==> src/rtl/opcodes.sv <==
// picoMIPS 3-bit opcode encodings shared by the decoder, the sequencer and the benches.
`ifndef OPCODES_SV
`define OPCODES_SV

`define OP_NOP  3'b000
`define OP_ADD  3'b001
`define OP_ADDI 3'b010
`define OP_MULI 3'b011
`define OP_LOAD 3'b100

`endif

==> src/rtl/picomips_pkg.sv <==
// Shared types and default sizing for the picoMIPS sequencer.
package picomips_pkg;

    localparam int unsigned PC_WIDTH_DEFAULT = 5;
    localparam int unsigned MUL_LAT_DEFAULT  = 2;

    typedef enum logic [2:0] {
        RUN,
        LOAD_ARM,
        LOAD_WAIT,
        LOAD_REL,
        MUL_WAIT,
        HALT
    } seq_state_t;

endpackage

==> src/rtl/picomips_sequencer.sv <==
// Multi-cycle sequencer: owns the PC and gates register-file writes for LOAD, MULI and NOP.
`include "opcodes.sv"

module picomips_sequencer
    import picomips_pkg::*;
#(
    parameter int unsigned PC_WIDTH = PC_WIDTH_DEFAULT,
    parameter int unsigned MUL_LAT  = MUL_LAT_DEFAULT
) (
    input  logic                clk,
    input  logic                nReset,
    input  logic [2:0]          opcode,
    input  logic                dec_pcincr,
    input  logic                dec_write,
    input  logic                btn,
    output logic [PC_WIDTH-1:0] pc,
    output logic                reg_we,
    output logic                stall,
    output logic                halted
);

    localparam int unsigned CNT_W = (MUL_LAT > 1) ? $clog2(MUL_LAT) : 1;

    seq_state_t          state_q, state_d;
    logic [PC_WIDTH-1:0] pc_q, pc_d;
    logic [CNT_W-1:0]    cnt_q, cnt_d;
    logic                halted_q, halted_d;

    always_ff @(posedge clk) begin
        if (!nReset) begin
            state_q  <= RUN;
            pc_q     <= '0;
            cnt_q    <= '0;
            halted_q <= 1'b0;
        end else begin
            state_q  <= state_d;
            pc_q     <= pc_d;
            cnt_q    <= cnt_d;
            halted_q <= halted_d;
        end
    end

    always_comb begin
        state_d  = state_q;
        pc_d     = pc_q;
        cnt_d    = cnt_q;
        halted_d = halted_q;
        reg_we   = 1'b0;
        stall    = 1'b0;

        case (state_q)
            RUN: begin
                case (opcode)
                    `OP_ADD, `OP_ADDI: begin
                        reg_we = dec_write;
                        pc_d   = pc_q + PC_WIDTH'(dec_pcincr);
                    end
                    `OP_MULI: begin
                        if (MUL_LAT == 0) begin
                            reg_we = dec_write;
                            pc_d   = pc_q + PC_WIDTH'(dec_pcincr);
                        end else begin
                            stall   = 1'b1;
                            cnt_d   = CNT_W'(MUL_LAT - 1);
                            state_d = MUL_WAIT;
                        end
                    end
                    `OP_LOAD: begin
                        stall   = 1'b1;
                        state_d = LOAD_ARM;
                    end
                    default: begin
                        stall    = 1'b1;
                        halted_d = 1'b1;
                        state_d  = HALT;
                    end
                endcase
            end

            // A press still held from a previous LOAD must be released before arming.
            LOAD_ARM: begin
                stall = 1'b1;
                if (!btn) begin
                    state_d = LOAD_WAIT;
                end
            end

            LOAD_WAIT: begin
                stall = 1'b1;
                if (btn) begin
                    reg_we  = 1'b1;
                    state_d = LOAD_REL;
                end
            end

            LOAD_REL: begin
                if (!btn) begin
                    pc_d    = pc_q + PC_WIDTH'(1);
                    state_d = RUN;
                end else begin
                    stall = 1'b1;
                end
            end

            MUL_WAIT: begin
                if (cnt_q == '0) begin
                    reg_we  = dec_write;
                    pc_d    = pc_q + PC_WIDTH'(1);
                    state_d = RUN;
                end else begin
                    stall = 1'b1;
                    cnt_d = cnt_q - CNT_W'(1);
                end
            end

            HALT: begin
                stall = 1'b1;
            end

            default: begin
                state_d = RUN;
            end
        endcase

        // The reset cycle must never write, even if the FSM was about to retire.
        if (!nReset) begin
            reg_we = 1'b0;
            stall  = 1'b0;
        end
    end

    assign pc     = pc_q;
    assign halted = halted_q;

endmodule
==> config.mk <==
export PLATFORM = asap7
export DESIGN_NAME = picomips_sequencer
export DESIGN_NICKNAME = d
export VERILOG_FILES = /design/src/rtl/picomips_pkg.sv /design/src/rtl/picomips_sequencer.sv
export VERILOG_INCLUDE_DIRS = /design/src /design/src/rtl
export SDC_FILE = /design/constraint.sdc
export NUM_CORES = 1
export LEC_CHECK = 0
export ABC_CLOCK_PERIOD_IN_PS = 400
export BUFFER_PORTS_ARGS = -buffer_cell BUFx2_ASAP7_75t_R
export CAP_MARGIN = 20
export CELL_PAD_IN_SITES_DETAIL_PLACEMENT = 1
export CELL_PAD_IN_SITES_GLOBAL_PLACEMENT = 1
export CORE_MARGIN = 1
export CORE_UTILIZATION = 44
export CORNER = TC
export CTS_BUF_LIST = BUFx16f_ASAP7_75t_R
export CTS_CLUSTER_SIZE = 25
export DETAILED_ROUTE_END_ITERATION = 16
export HOLD_SLACK_MARGIN = 6.0
export MAX_ROUTING_LAYER = M5
export PLACE_DENSITY_LB_ADDON = 0.1
export SLEW_MARGIN = 20
export SYNTH_ARGS = -nofsm -noshare
export SYNTH_HDL_FRONTEND = slang
export SYNTH_SLANG_ARGS = --single-unit
==> constraint.sdc <==
# times in ps, capacitances in fF
create_clock -name clk -period 400 [get_ports clk]
set_input_delay 60 -clock clk [delete_from_list [all_inputs] [get_ports clk]]
set_output_delay 60 -clock clk [all_outputs]
set_load 0.5 [all_outputs]
==> results of run 1 <==
[metal layers]
metal | vias to the layer above | share of wire | wire, µm | track usage
M1 | 307 | - | - | -
M2 | 378 | 0.38 | 73 | 0.1109
M3 | 31 | 0.49 | 93 | 0.1181
M4 | 13 | 0.063 | 12 | 0.03110
M5 | 0 | 0.058 | 11 | 0.03881
M6 | 0 | 0 | 0 | -
M7 | - | 0 | 0 | -
[registers in the layout (all words and copies together), names as in the netlist]
signal,count
pc,5
state_q,3
cnt_q,1
halted,1
[worst max-delay path by stage]
stage,from,to,slack [ps],cells after the start
5_1_grt,state_q[2]$_SDFFE_PN0P_,stall,44,5
6_report,state_q[2]$_SDFFE_PN0P_,stall,55,5
3_5_place_dp,state_q[2]$_SDFFE_PN0P_,stall,95,5
3_3_place_gp,state_q[2]$_SDFFE_PN0P_,stall,98,5
4_1_cts,state_q[2]$_SDFFE_PN0P_,stall,52,5
2_1_floorplan,state_q[2]$_SDFFE_PN0P_,pc[1]$_SDFFE_PN0P_,146,6
[Yosys cell counts (2+ instances only)]
cell	n	area, µm²
AND2x4	2	0.2916
OA21x2	5	0.5103
INVx1	13	0.5686
AND2x2	4	0.3499
OA211x2	3	0.3499
AND3x1	8	0.6998
NAND2x1	6	0.5249
XNOR2x2	3	0.4811
NOR2x1	2	0.1750
OAI21x1	2	0.2333
AO21x1	5	0.4374
AND4x1	3	0.3062
DFFHQNx1	10	2.916
BUFx6f	2	0.2916
AND5x1	2	0.2333
[worst max-delay path, stage by stage, from the launching register on]
cell and delay (ps):
DFFHQNx1 79, INVx1 46, AO32x1 45, OR4x1 40, AND2x2 21, BUFx2 18
[through the flow]
stage	hold slack [ps]	worst slack, ps
3_5_place_dp	54.28	95.31
3_3_place_gp	52.90	97.84
5_1_grt	57.28	44.36
6_report	53.93	55.23
2_1_floorplan	51.37	145.8
4_1_cts	54.54	51.65
[power by group]
group / switching [mW] / total [mW] / internal, mW
logic: 0.0185 / 0.0396 / 0.0211
registers: 0.00516 / 0.0417 / 0.0366
clock network: 0.0156 / 0.0679 / 0.0523
[area by class of cell]
type | count | area share
well taps | 34 | 0.08028
clock inverters | 1 | 0.004723
flip-flops and latches | 10 | 0.2361
multi-input cells | 54 | 0.4664
inverters | 13 | 0.04604
repair buffers | 15 | 0.08855
clock buffers | 3 | 0.07792
[cell families after synthesis]
| logic type | share of synthesized area |
|---|---|
| AO/OA/AOI/OAI | 0.2309 |
| XOR/XNOR | 0.04948 |
| flip-flops | 0.2999 |
| buffers and inverters | 0.1079 |
| AND/OR/NAND/NOR | 0.3118 |
==> impl_metrics.env, run 1 <==
export IMPL_fin_crit_sh=0.8619
export IMPL_insertion_delay_ps=35
export IMPL_die_w_um=6.701
export IMPL_clk_path_buf_depth=2
export IMPL_grt_max_degree=13
export IMPL_drt_iter0_drc=6
export IMPL_wl_um=190
export IMPL_route_detailed_drc=0
export IMPL_fin_util=0.5793
export IMPL_cts_tree="done"
export IMPL_fin_area_um2=12.35
export IMPL_place_gp_congestion=0.5050
export IMPL_grtUsageTotal=0.07902
export IMPL_peakVddDrop_uv=5327
export IMPL_worstMarginPinSlew_ps=90.57
export IMPL_cts_root_buffer="BUFx16f"
export IMPL_ff2ff_setup_slack_ps=107
export IMPL_worstSetupPathType="register to output pin"
export IMPL_first_global_vias=767
export IMPL_core_area_um2=21.32
export IMPL_numCtsBuffers=3
export IMPL_diodes=0
export IMPL_start_util=0.4562
export IMPL_fill_cells=175
export IMPL_pin_count=16
export IMPL_final_common_cell="BUFx2"
export IMPL_rsz0062_at_grt="false"
export IMPL_overflow=0
export IMPL_htreeDepth=1
export IMPL_multi_input_area_um2=5.759
export IMPL_hold_depth=1
export IMPL_final_hold_viol_count=0
export IMPL_period_minus_slack_ps=344.8
export IMPL_startpoint_type="register"
export IMPL_clock_fmax_mhz=2901
export IMPL_outcome="complete, no violations"
export IMPL_yosysSeqAreaShare=0.2999
export IMPL_power_density_mw_per_mm2=12090
export IMPL_min_from="pc[2]$_SDFFE_PN0P_"
export IMPL_drtAntennaViolNets=0
export IMPL_cts_setup_buffers=0
export IMPL_syn_to_final_growth_pct=26.99
export IMPL_place_hpwl_um=138.1
export IMPL_synth_area_per_cell_um2=0.1201
export IMPL_syn_inst=81
export IMPL_grt_pass1_wl_um=321
export IMPL_crit_path_end_kind="output pin"
export IMPL_final_seq_area_um2=2.916
export IMPL_drt_pass1_iter_count=2
export IMPL_die_h_um=6.701
export IMPL_holdPathEnd="pc[2]$_SDFFE_PN0P_"
export IMPL_ff2ff_path_depth=5
export IMPL_r2r_end="pc[1]$_SDFFE_PN0P_"
export IMPL_synth_seq_cells=10
export IMPL_fin_skew_ps=0.8611
export IMPL_avgRoutedWirePerCell_um=1.462
export IMPL_placed_cell_area_um2=11.33
export IMPL_finalPower_uw=149.3
export IMPL_postCtsHoldBufs=0
export IMPL_p_leak_nw=11.05
export IMPL_num_vias=729
export IMPL_hold_path_class="register to register"
export IMPL_yosysWarnings=1
export IMPL_slew_headroom=0.7170
export IMPL_clkTransAtPathRegs_ps=8
export IMPL_dieArea_um2=44.90
export IMPL_numPortBuffers=15
export IMPL_via_per_inst=5.608
export IMPL_final_setup_tns_ps=0
export IMPL_syn_area_um2=9.725
export IMPL_std_cell_rows=17
export IMPL_synth_ff_type="DFFHQNx1"
export IMPL_cts_resized_gates=0
export IMPL_synth_net_count=89
export IMPL_crit_required_ps=340
export IMPL_slew_viol_final=0
export IMPL_cap_viol_max_count=0
export IMPL_final_cell_mix="15 x BUFx2, 13 x INVx1, 10 x DFFHQNx1, 8 x AND3x1, 6 x NAND2x1"
export IMPL_synth_cell_types=26
export IMPL_placedCellCount=126
export IMPL_async_reset_ff_frac=0
export IMPL_cp_max_fo=11
export IMPL_drive_above_1_share=0.4063
export IMPL_cp_arrival_ps=285
export IMPL_setup_viol=0
export IMPL_stdcell_count=130
export IMPL_r2r_start="state_q[2]$_SDFFE_PN0P_"
export IMPL_fin_nets=105
export IMPL_clock_sinks=10
Note: power is estimated with default switching activity, not from simulation.
==> run 2, diff against run 1 <==
--- a/config.mk
+++ b/config.mk
@@ -9,17 +9,15 @@
 export ABC_CLOCK_PERIOD_IN_PS = 400
 export BUFFER_PORTS_ARGS = -buffer_cell BUFx2_ASAP7_75t_R
 export CAP_MARGIN = 20
-export CELL_PAD_IN_SITES_DETAIL_PLACEMENT = 1
-export CELL_PAD_IN_SITES_GLOBAL_PLACEMENT = 1
 export CORE_MARGIN = 1
-export CORE_UTILIZATION = 44
+export CORE_UTILIZATION = 56
 export CORNER = TC
 export CTS_BUF_LIST = BUFx16f_ASAP7_75t_R
 export CTS_CLUSTER_SIZE = 25
 export DETAILED_ROUTE_END_ITERATION = 16
 export HOLD_SLACK_MARGIN = 6.0
 export MAX_ROUTING_LAYER = M5
-export PLACE_DENSITY_LB_ADDON = 0.1
+export PLACE_DENSITY = 0.82
 export SLEW_MARGIN = 20
 export SYNTH_ARGS = -nofsm -noshare
 export SYNTH_HDL_FRONTEND = slang
==> run 2 against run 1 <==
Compared with the run above: first-iteration DRC count rose by 83%; register-to-register slack worse by 7 ps; global-route usage is 0.60 points higher; critical endpoint unchanged; cell area fell by 0.94%; hold slack improved by 0.45 ps; clock skew barely moved; routed wire length is 5.8% lower; critical path depth stayed put; flip-flop and latch count did not move; via count up 5.3%; largest power group unchanged; critical path type unchanged; die area decreased by 15%; utilization up 16 points.
==> impl_metrics.env, run 2 (synthesis results as in run 1) <==
export IMPL_numPortBuffers=15
export IMPL_route_detailed_drc=0
export IMPL_core_area_um2=16.62
export IMPL_start_util=0.5851
export IMPL_dieArea_um2=38.03
export IMPL_fill_cells=80
export IMPL_largest_reg_flops=5
export IMPL_drive_above_1_share=0.4063
export IMPL_grt_max_degree=13
export IMPL_startpoint_type="register"
export IMPL_cts_tree="done"
export IMPL_cap_viol_max_count=0
export IMPL_cts_setup_buffers=0
export IMPL_wl_m4_um=16
export IMPL_rsz0062_at_grt="false"
export IMPL_grtUsageTotal=0.08506
export IMPL_crit_path_end_kind="output pin"
export IMPL_drt_pass1_iter_count=3
export IMPL_slew_viol_final=0
export IMPL_wl_m2_um=67
export IMPL_drtAntennaViolNets=0
export IMPL_fin_nets=105
export IMPL_pin_count=16
export IMPL_drt_iter0_drc=11
export IMPL_peakVddDrop_uv=3899
export IMPL_setup_viol=0
export IMPL_numCtsBuffers=3
export IMPL_first_global_vias=679
export IMPL_overflow=0
export IMPL_crit_required_ps=340
export IMPL_period_minus_slack_ps=344.7
export IMPL_syn_to_final_growth_pct=25.79
export IMPL_avgRoutedWirePerCell_um=1.421
export IMPL_worstMarginPinSlew_ps=94.16
export IMPL_cp_max_fo=11
export IMPL_via_per_inst=6.095
export IMPL_clk_path_buf_depth=2
export IMPL_fin_skew_ps=0.8837
export IMPL_slew_headroom=0.7058
export IMPL_std_cell_rows=15
export IMPL_p_leak_nw=11.05
export IMPL_clkTransAtPathRegs_ps=8
export IMPL_final_common_cell="BUFx2"
export IMPL_place_gp_congestion=0.5243
export IMPL_clock_sinks=10
export IMPL_multi_input_area_um2=5.759
export IMPL_final_cell_mix="15 x BUFx2, 13 x INVx1, 10 x DFFHQNx1, 8 x AND3x1, 6 x NAND2x1"
export IMPL_final_setup_tns_ps=0
export IMPL_wl_um=179
export IMPL_num_vias=768
export IMPL_cts_root_buffer="BUFx16f"
export IMPL_clock_fmax_mhz=2901
export IMPL_place_hpwl_um=128.3
export IMPL_fin_util=0.7360
export IMPL_grt_pass1_wl_um=286
export IMPL_dr_wl_m3_um=85
export IMPL_cts_resized_gates=0
export IMPL_die_h_um=6.167
export IMPL_hold_path_class="register to register"
export IMPL_final_hold_viol_count=0
export IMPL_htreeDepth=1
export IMPL_final_seq_area_um2=2.916
export IMPL_fin_crit_sh=0.8618
export IMPL_worstSetupPathType="register to output pin"
export IMPL_postCtsHoldBufs=0
export IMPL_diodes=0
export IMPL_cp_arrival_ps=285
export IMPL_outcome="complete, no violations"
export IMPL_insertion_delay_ps=35
export IMPL_die_w_um=6.167
export IMPL_power_density_mw_per_mm2=12200
run 2: final cells by class:
type | instances | share of cell area
Clock inverter | 1 | 0.004768
Clock buffer | 3 | 0.07867
Tap cell | 30 | 0.07151
Sequential cell | 10 | 0.2384
Multi-Input combinational cell | 54 | 0.4708
Inverter | 13 | 0.04648
Timing Repair Buffer | 15 | 0.08939
run 2: power breakdown:
| part | switching (mW) | leakage [nW] | total (mW) | internal [mW] |
|---|---|---|---|---|
| Clock | 0.0156 | 1.59 | 0.0680 | 0.0523 |
| Combinational | 0.0182 | 7.24 | 0.0393 | 0.0211 |
| Sequential | 0.00539 | 2.23 | 0.0419 | 0.0366 |
| Total | 0.0392 | 11.0 | 0.149 | 0.110 |
run 2: path summary, 6_finish.rpt:
| kind | startpoint | end | slack, ps | cells past startpoint |
|---|---|---|---|---|
| worst max register to register | state_q[2]$_SDFFE_PN0P_ | pc[1]$_SDFFE_PN0P_ | 100 | 5 |
| worst min-delay path | pc[2]$_SDFFE_PN0P_ | pc[2]$_SDFFE_PN0P_ | 54 | 1 |
| worst min register to register | pc[2]$_SDFFE_PN0P_ | pc[2]$_SDFFE_PN0P_ | 54 | 1 |
| worst max-delay path | state_q[2]$_SDFFE_PN0P_ | stall | 55 | 5 |
run 2: routing by layer:
metal	global-route usage	vias up	share of wire
M3	0.1160	42	0.47
M1	-	307	-
M6	-	0	0
M5	0.03641	0	0.050
M4	0.03783	13	0.089
M2	0.1335	406	0.37
M7	-	-	0
run 2: worst max-delay path: stages (launching register included):
cell	delay (ps)
DFFHQNx1	81
INVx1	47
AO32x1	45
OR4x1	38
AND2x2	20
BUFx2	18
run 2: metrics by stage:
step | cell area [µm²] | cells | power (mW) | setup slack, ps | hold WS (ps)
4_1_cts | 12.23 | 126 | 0.1493 | 57.82 | 54.54
3_5_place_dp | 11.21 | 122 | 0.08122 | 95.43 | 54.26
5_1_grt | 12.23 | 126 | 0.1528 | 49.28 | 55.66
6_report | 12.23 | 126 | 0.1492 | 55.28 | 54.37
3_3_place_gp | 11.21 | 122 | 0.08097 | 97.86 | 52.86
2_1_floorplan | 9.725 | 81 | 0.07715 | 145.8 | 51.37
==> run 3, diff against run 2 <==
--- a/config.mk
+++ b/config.mk
@@ -9,15 +9,15 @@
 export ABC_CLOCK_PERIOD_IN_PS = 400
 export BUFFER_PORTS_ARGS = -buffer_cell BUFx2_ASAP7_75t_R
 export CAP_MARGIN = 20
+export CORE_ASPECT_RATIO = 1.75
 export CORE_MARGIN = 1
-export CORE_UTILIZATION = 56
+export CORE_UTILIZATION = 30
 export CORNER = TC
 export CTS_BUF_LIST = BUFx16f_ASAP7_75t_R
 export CTS_CLUSTER_SIZE = 25
 export DETAILED_ROUTE_END_ITERATION = 16
 export HOLD_SLACK_MARGIN = 6.0
 export MAX_ROUTING_LAYER = M5
-export PLACE_DENSITY = 0.82
 export SLEW_MARGIN = 20
 export SYNTH_ARGS = -nofsm -noshare
 export SYNTH_HDL_FRONTEND = slang
==> run 3 against run 2 <==
Compared with the run above: final cell count is 18% higher; flip-flop and latch count stayed put; highest routed layer unchanged; register-to-register slack better by 3 ps; largest power group unchanged.
==> impl_metrics.env, run 3 (synthesis results as in run 1) <==
export IMPL_final_common_cell="BUFx2"
export IMPL_drt_pass1_iter_count=2
export IMPL_die_h_um=9.530
export IMPL_final_setup_tns_ps=0
export IMPL_rsz0062_at_grt="false"
export IMPL_numCtsBuffers=3
export IMPL_insertion_delay_ps=34
export IMPL_drt_iter0_drc=5
export IMPL_avgRoutedWirePerCell_um=1.174
export IMPL_cts_root_buffer="BUFx16f"
export IMPL_clkTransAtPathRegs_ps=8
export IMPL_core_area_um2=31.10
export IMPL_clk_path_buf_depth=2
export IMPL_multi_input_area_um2=5.759
export IMPL_wl_um=175
export IMPL_holdWs_ps=52.85
export IMPL_fill_cells=171
export IMPL_cts_resized_gates=0
export IMPL_dr_wl_m3_um=90
export IMPL_drtAntennaViolNets=0
export IMPL_htreeDepth=1
export IMPL_dieArea_um2=60.07
export IMPL_peakVddDrop_uv=3941
export IMPL_power_density_mw_per_mm2=11420
export IMPL_cap_viol_max_count=0
export IMPL_setup_viol=0
export IMPL_wl_m2_um=70
export IMPL_postCtsHoldBufs=0
export IMPL_via_per_inst=4.725
export IMPL_placedCellCount=146
export IMPL_place_hpwl_um=144.4
export IMPL_overflow=0
export IMPL_crit_path_end_kind="output pin"
export IMPL_cp_arrival_ps=285
export IMPL_hold_path_class="register to register"
export IMPL_switchingPower_uw=37.66
export IMPL_cts_tree="done"
export IMPL_pwr_share_comb=0.269
export IMPL_fin_nets=105
export IMPL_p_int_uw=109.4
export IMPL_clock_fmax_mhz=2895
export IMPL_final_hold_viol_count=0
export IMPL_worstMarginPinSlew_ps=92.33
export IMPL_p_leak_nw=11.00
export IMPL_wl_m4_um=6
export IMPL_cp_max_fo=11
export IMPL_worst_path_max_delay_cell="DFFHQNx1"
export IMPL_startpoint_type="register"
export IMPL_swShare=0.2561
export IMPL_first_global_vias=693
export IMPL_grtUsageTotal=0.04963
export IMPL_cp_num_buf_inv=2
export IMPL_fin_skew_ps=0.8774
export IMPL_route_detailed_drc=0
export IMPL_syn_to_final_growth_pct=32.38
export IMPL_final_cell_mix="15 x BUFx2, 13 x INVx1, 10 x DFFHQNx1, 8 x AND3x1, 6 x NAND2x1"
export IMPL_worstPathCellList="INVx1 -> AO32x1 -> OR4x1 -> AND2x2 -> BUFx2"
export IMPL_num_vias=704
export IMPL_critPathMaxStageDelay_ps=81
export IMPL_start_util=0.3127
export IMPL_drive_above_1_share=0.4000
export IMPL_stdcell_count=149
export IMPL_grt_max_degree=13
export IMPL_slew_viol_final=0
export IMPL_crit_required_ps=340
export IMPL_diodes=0
export IMPL_cp_top_family="flip-flops"
export IMPL_clock_sinks=10
export IMPL_highest_layer="M5"
export IMPL_fin_crit_sh=0.8636
export IMPL_p_clk_frac=0.447
export IMPL_largest_reg_flops=5
export IMPL_die_w_um=6.303
export IMPL_std_cell_rows=27
export IMPL_outcome="complete, no violations"
export IMPL_fin_util=0.4140
export IMPL_p_seq_frac=0.284
export IMPL_period_minus_slack_ps=345.5
export IMPL_worstSetupPathType="register to output pin"
export IMPL_numPortBuffers=15
export IMPL_finalPower_uw=147.0
export IMPL_grt_pass1_wl_um=289
export IMPL_final_seq_area_um2=2.916
export IMPL_place_gp_congestion=0.5098
export IMPL_slew_headroom=0.7115
export IMPL_pin_count=16
export IMPL_cts_setup_buffers=0
-- run 3: path summary, 6_finish.rpt --
path	from	endpoint	slack [ps]	cells after the start
max reg2reg	state_q[2]$_SDFFE_PN0P_	pc[1]$_SDFFE_PN0P_	103	5
max	state_q[2]$_SDFFE_PN0P_	stall	55	5
min reg2reg	pc[2]$_SDFFE_PN0P_	pc[2]$_SDFFE_PN0P_	53	1
min	pc[2]$_SDFFE_PN0P_	pc[2]$_SDFFE_PN0P_	53	1
-- run 3: power groups by stage --
stage          logic [mW]  registers, mW  clock network [mW]
2_1_floorplan      0.0382         0.0389                   0
3_3_place_gp       0.0394         0.0423                   0
3_5_place_dp       0.0397         0.0423                   0
4_1_cts            0.0398         0.0418              0.0659
5_1_grt            0.0414         0.0421              0.0679
6_report           0.0395         0.0418              0.0657
-- run 3: worst register-to-register path, delay by kind of cell (launching register included) --
family | cells | stage delay [ps]
AOI/OAI and AO/OA | 3 | 127
DFF | 1 | 81
buffers and inverters | 1 | 48
and+or+nand+nor | 1 | 27
-- run 3: area by class of cell --
| cell class | instances | area share |
|---|---|---|
| tap | 54 | 0.1223 |
| clock buffer | 3 | 0.07475 |
| inverter | 13 | 0.04417 |
| multi-input combinational | 54 | 0.4473 |
| timing repair buffer | 15 | 0.08494 |
| sequential | 10 | 0.2265 |
-- run 3: per-layer routing --
layer,GRT usage,vias to the layer above
M7,-,-
M4,0.01025,5
M3,0.08063,19
M2,0.07143,374
M6,-,0
M1,-,306
M5,0.02332,0
-- run 3: metrics by stage --
| step | cell area, µm² | setup slack [ps] |
|---|---|---|
| after global routing | 12.87 | 46.93 |
| after floorplan | 9.725 | 145.8 |
| after detailed placement | 11.91 | 94.59 |
| after global placement | 11.91 | 97.82 |
| after CTS | 12.87 | 56.11 |
| final | 12.87 | 54.54 |
